===== src/rtl/y_demux4_stream.sv =====
// Purpose : registered 1-to-4 stream demux; each input word is steered by in_sel into one of four one-entry channel registers.
// Latency : 1 cycle, from the accept edge to out_valid/out_data. There is no combinational in_data->out_data path.
// Backpress: in_ready follows only the selected channel (empty, or draining this cycle). Define YDEMUX_CNT_EN to add per-channel accept counters on port cnt.
module y_demux4_stream #(
  parameter int SIZE = 32
) (
  input  logic            clk,
  input  logic            rst_n,
  input  logic            in_valid,
  output logic            in_ready,
  input  logic [SIZE-1:0] in_data,
  input  logic [1:0]      in_sel,
  output logic [3:0]      out_valid,
  input  logic [3:0]      out_ready,
  output logic [SIZE-1:0] out_data0,
  output logic [SIZE-1:0] out_data1,
  output logic [SIZE-1:0] out_data2,
  output logic [SIZE-1:0] out_data3
`ifdef YDEMUX_CNT_EN
  ,
  output logic [63:0]     cnt
`endif
);

  typedef enum logic {
    EMPTY = 1'b0,
    FULL  = 1'b1
  } ch_state_t;

  logic                acc;
  logic [3:0]          drn;
  logic [4*SIZE-1:0]   data_flat;

  // Gating with rst_n keeps the producer stalled while the block is held in reset.
  assign in_ready = rst_n & (~out_valid[in_sel] | out_ready[in_sel]);
  assign acc      = in_valid & in_ready;
  assign drn      = out_valid & out_ready;

  for (genvar k = 0; k < 4; k++) begin : g_ch
    ch_state_t       state_q;
    logic [SIZE-1:0] dat_q;
    logic            fill;

    assign fill = acc & (in_sel == 2'(k));

    // Channel FSM: a fill wins over a drain, so a drain+fill in the same cycle stays FULL with the new word.
    always_ff @(posedge clk or negedge rst_n) begin
      if (!rst_n) begin
        state_q <= EMPTY;
        dat_q   <= '0;
      end else if (fill) begin
        state_q <= FULL;
        dat_q   <= in_data;
      end else if (drn[k]) begin
        state_q <= EMPTY;
      end
    end

    assign out_valid[k]               = (state_q == FULL);
    assign data_flat[k*SIZE +: SIZE]  = dat_q;

`ifdef YDEMUX_CNT_EN
    logic [15:0] cnt_q;

    // Count the words accepted for this channel; wraps silently at 16 bits.
    always_ff @(posedge clk or negedge rst_n) begin
      if (!rst_n) begin
        cnt_q <= '0;
      end else if (fill) begin
        cnt_q <= cnt_q + 16'd1;
      end
    end

    assign cnt[16*k +: 16] = cnt_q;
`endif
  end

  assign out_data0 = data_flat[0*SIZE +: SIZE];
  assign out_data1 = data_flat[1*SIZE +: SIZE];
  assign out_data2 = data_flat[2*SIZE +: SIZE];
  assign out_data3 = data_flat[3*SIZE +: SIZE];

endmodule


===== config.mk =====
export PLATFORM = asap7
export DESIGN_NAME = y_demux4_stream
export DESIGN_NICKNAME = d
export VERILOG_FILES = /design/src/rtl/y_demux4_stream.sv
export SDC_FILE = /design/constraint.sdc
export NUM_CORES = 1
export LEC_CHECK = 0
export BUFFER_PORTS_ARGS = -buffer_cell BUFx2_ASAP7_75t_R
export CORE_UTILIZATION = 50
export CORNER = WC
export DETAILED_ROUTE_END_ITERATION = 10
export GPL_ROUTABILITY_DRIVEN = 0
export PLACE_DENSITY = 0.76
export REMOVE_ABC_BUFFERS = 1
export SYNTH_ARGS = -nofsm -noshare
export SYNTH_HDL_FRONTEND = slang
export SYNTH_SLANG_ARGS = --single-unit

===== constraint.sdc =====
# times in ps, capacitances in fF
create_clock -name clk -period 530 [get_ports clk]
set_input_delay 106 -clock clk [delete_from_list [all_inputs] [get_ports clk]]
set_output_delay 106 -clock clk [all_outputs]
set_load 10 [all_outputs]

* Yosys cells after proc, flatten, opt, wreduce, memory -nomap -nowiden
Cells that the tools add are included.
Word-level totals: bits in registers 132, input port bits 41, output and inout bits 133
Cells by class: $lt $le $gt $ge 1, equality and inequality tests 3, multiplexer cells 12, bitwise logic cells 9, reductions and logical operators 5
Operator list (number):
- $mux W1 | 10
- $reduce_bool A2 Y1 | 4
- $and A1 B1 Y1 | 6
- $and A4 B4 Y4 | 1
- $bmux W1 S2 | 2
- $eq A2 B2 Y1 const B | 2
- $lt A2 B3 Y1 const B | 1
- $eq A2 B1 Y1 const B | 1
- $logic_not A2 Y1 | 1
- $not A1 Y1 | 1
- $or A1 B1 Y1 | 1

* Depth between registers and ports, before layout
word-level depth 8, depth in mapped cells 6, depth with buffers taken out 3

* Least setup slack after synthesis
No wires, ideal clock.
path type in2out, start input port in_sel[0], end output port in_ready, arrival 295.3 ps, data required time 424.0 ps, path slack 128.7 ps, cell stages on the path 4, buffers on the path 1, path through BUFx6f OR3x1 OA211x2 OA21x2
On the way: cells in the longest elaborated chain, start to end 5, elaborated cells between the ends (all ways) 7, classes of those cells 4 x mux; 3 x bitwise
Ends and longest elaborated chain:
- start, declared | line 12 | input logic [1:0] in_sel,
- $bmux W1 S2 | line 35 | assign in_ready = rst_n & (~out_valid[in_sel] | out_ready[in_sel]);
- $mux W1 (not written as such) | line 35
- $not A1 Y1 | line 35
- $or A1 B1 Y1 (*) | line 35
- $and A1 B1 Y1 (*) | line 35
- end, declared | line 10 | output logic in_ready,
Every way passes the cells marked *; elsewhere a longest branch is shown, timed or not. The select of a mux whose other input is x is not followed.

* Worst setup path after layout
start register g_ch[0].state_q, end output port in_ready
On the way: cells in the longest elaborated chain, start to end 5
Ends and longest elaborated chain:
- start, declared | line 40 | ch_state_t state_q;
- start signal, assigned | line 49 | state_q <= EMPTY;
- start signal, assigned | line 52 | state_q <= FULL;
- start signal, assigned | line 55 | state_q <= EMPTY;
- $bmux W1 S2 | line 35
- $mux W1 (not written as such) | line 35
- $not A1 Y1 | line 35
- $or A1 B1 Y1 | line 35
- $and A1 B1 Y1 | line 35
No other way between the ends. The select of a mux whose other input is x is not followed.

==> impl_results.md <==
* Status: complete, no violations
* Lkg Pwr at just over 1000 nW
* Clock Tree Root: BUFx4
* Residual DRC at 0
* Type of the worst min-delay path: input pin to asynchronous set/reset pin
* Aggregate routed wire length at between 2000 and 2500 µm
* TritonCTS Buffers at 17
* Core area at 177 µm²
* Worst setup EP type: output pin
* Area Growth Syn to Fin at 25.5%
* Port bufs at 173
* Fill count at a little under 1000
* First-pass GRT wire length at about 3200 µm
* Reg area at roughly 50 µm²
* Share of the yosys chip area belonging to registers at 0.554
* Crit path kind: flip-flop to output pin
* Ant diodes at 0
* Slew headroom at 0.299
* Avg Inst Size Synth at 0.151 µm²
* Worst-Skew Late Latency at about 120 ps
* Critical Path Source Type: flip-flop
* CTS max path bufs at 2
* Crit share post-route at 0.965
* VDD IR max at ~2.5 mV
* Pre-CTS setup slack at around 30 ps
* Width of the die at around 15 µm
* Final Hold Fails at 0
* CTS clock-pin slew for the worst setup and hold paths at ~21 ps
* Async set or reset register ratio after synthesis at 1.00
* CTS tree: done
* Min Tclk post-route at roughly 510 ps
* Max Clock Freq at 1950 MHz
* Slew Viols, Final at 0
* Largest net degree at the start of global routing at 70
* Initial core utilization at 0.510
* Combinational power share at 0.421
* Hpwl dp at 1500 µm
* Syn Std Cell Area at ~90 µm²
* Post-DRT Antenna Nets at 0
* Row cnt at between 40 and 50
* Vias in the first global route at about 6000
* Worst-Margin Slew at 224 ps
* Data required, critical path at around 420 ps
* Max Clock Skew at ~7.2 ps
* RSZ-0062 raised after global routing: no
* Share of layout cells above drive strength 1 at 0.354
* Switching Fraction at 0.427
* Synth Instances at 599
* Main synth FF type: DFFASRHQNx1
* Distinct cells, synth at 21
* Drt pass-1 iters at 4
* Synth area leader: DFFASRHQNx1
* PwrDens at approximately 8000 nW/µm²
* Grt total ovfl at 0
* Setup WS post-layout at roughly 18 ps
* H-tree levels at 4
* Share of the synthesized area in the top cell type at 0.554
* Vias per inst at 6.74
* Starting DRT DRC Count at approximately 250
* Number of setup violations in the final report at 0
* Max-cap violation count at 0
* Internal power at roughly 0.52 mW
* Post-route setup TNS at 0 ps
* Worst R2R Path Depth at 5
* Clock power share at 0.263
* Vias at ~6700
* Clock sinks at between 100 and 150
* Multi-input gate area at 29.0 µm²
* GRT Total Usage at 0.107
* Register bit total from synthesis at roughly 130
* Die H at ~15 µm
* Commonest cells post-synth: 134 x INVx1, 132 x DFFASRHQNx1, 78 x AO21x2
* Top cells by area, synth: DFFASRHQNx1 55%, AO21x2 8.8%, AOI21x1 8.3%, AND4x1 7.2%, INVx1 6.5%
* Worst EP arrival at just over 400 ps
* IO Pins at between 150 and 200
* P_sw at 0.387 mW
* Most frequent cell after synthesis: INVx1
* Max FO, Critical Path at 3
* Nets at 931
* Seq pwr share at 0.316
* YS warnings at 1
* Per-cell routed wire length at between 2 and 2.5 µm
* Die footprint at 238 µm²
-- repair_timing --
item / CTS / global route
pin swaps: 0 / 0
setup buffers: 1 / 1
hold buffers: 2 / 0
endpoints found under the setup margin: 1 / 1
hold endpoints to repair: 21 / 0
resized for setup: 0 / 1
-- per-layer routing --
metal	vias up	global-route usage	wire, µm
M7	-	0	0
M6	0	0	0
M5	0	0.0354	78
M4	94	0.0373	303
M3	602	0.195	968
M2	3629	0.260	750
M1	2404	-	-
-- per-stage QoR --
stage               instances  power [mW]  hold slack, ps  area, µm²   util
global route              999       0.931            10.5        113  0.640
floorplan                 677       0.583            77.8       90.8      -
global placement          965       0.670            93.0        108  0.609
CTS                       998       0.910            14.3        113  0.640
detailed placement        965       0.672            93.2        108  0.609
finish                    999       0.907            15.8        113  0.640
-- critical path: stages, from the launching register on --
cell and delay, ps:
DFFASRHQNx1 99, OR3x1 50, OA211x2 54, OA21x2 37, BUFx3 44
-- worst paths after layout --
check	from	end	slack, ps
worst max-delay path	g_ch[0].state_q	in_ready	18
worst min-delay path	rst_n	out_data0[10]	16
worst max register to register	g_ch[2].state_q	out_data2[3]	100
worst min register to register	out_data2[31]	out_data2[31]	104
max in group asynchronous	rst_n	out_data1[17]	330
min in group clk	in_data[13]	out_data3[13]	22
-- cells by family after synthesis --
kind of cell | share of synthesized area
AOI/OAI and AO/OA | 0.231
other | 0.000484
and+or+nand+nor | 0.0900
DFF | 0.554
buffers and inverters | 0.124
-- placed cells by master, fill, tap and decap left out, drive strengths merged, types with 2 or more instances in the layout --
cell | Yosys | final
BUF | 53 | 223
INV | 136 | 137
DFFASRHQN | 132 | 132
TIEHI | 1 | 132
AO21 | 130 | 130
AOI21 | 64 | 64
AND4 | 64 | 64
OA211 | 6 | 6
AND2 | 3 | 3
OR2 | 2 | 2
OR3 | 2 | 2
NAND3 | 2 | 2
-- layout make-up --
type / count / share of cell area
Timing Repair Buffer: 194 / 0.128
Tie cell: 132 / 0.0509
Clock inverter: 1 / 0.000643
Inverter: 136 / 0.0527
Multi-Input combinational cell: 277 / 0.256
Tap cell: 98 / 0.0252
Sequential cell: 132 / 0.441
Clock buffer: 29 / 0.0456
-- registers in the layout, summed over array words and instances, names as in the netlist --
| name | flops |
|---|---|
| out_data0 | 32 |
| g_ch.state_q | 4 |
| out_data2 | 32 |
| out_data3 | 32 |
| out_data1 | 32 |
-- power by group through the flow --
stage          Clock (mW)  Combinational (mW)  Sequential (mW)
6_report            0.239               0.382            0.286
5_1_grt             0.249               0.393            0.289
4_1_cts             0.241               0.383            0.286
3_5_place_dp            0               0.382            0.290
3_3_place_gp            0               0.381            0.289
2_1_floorplan           0               0.297            0.286
Power figures use the tool's default switching activity.
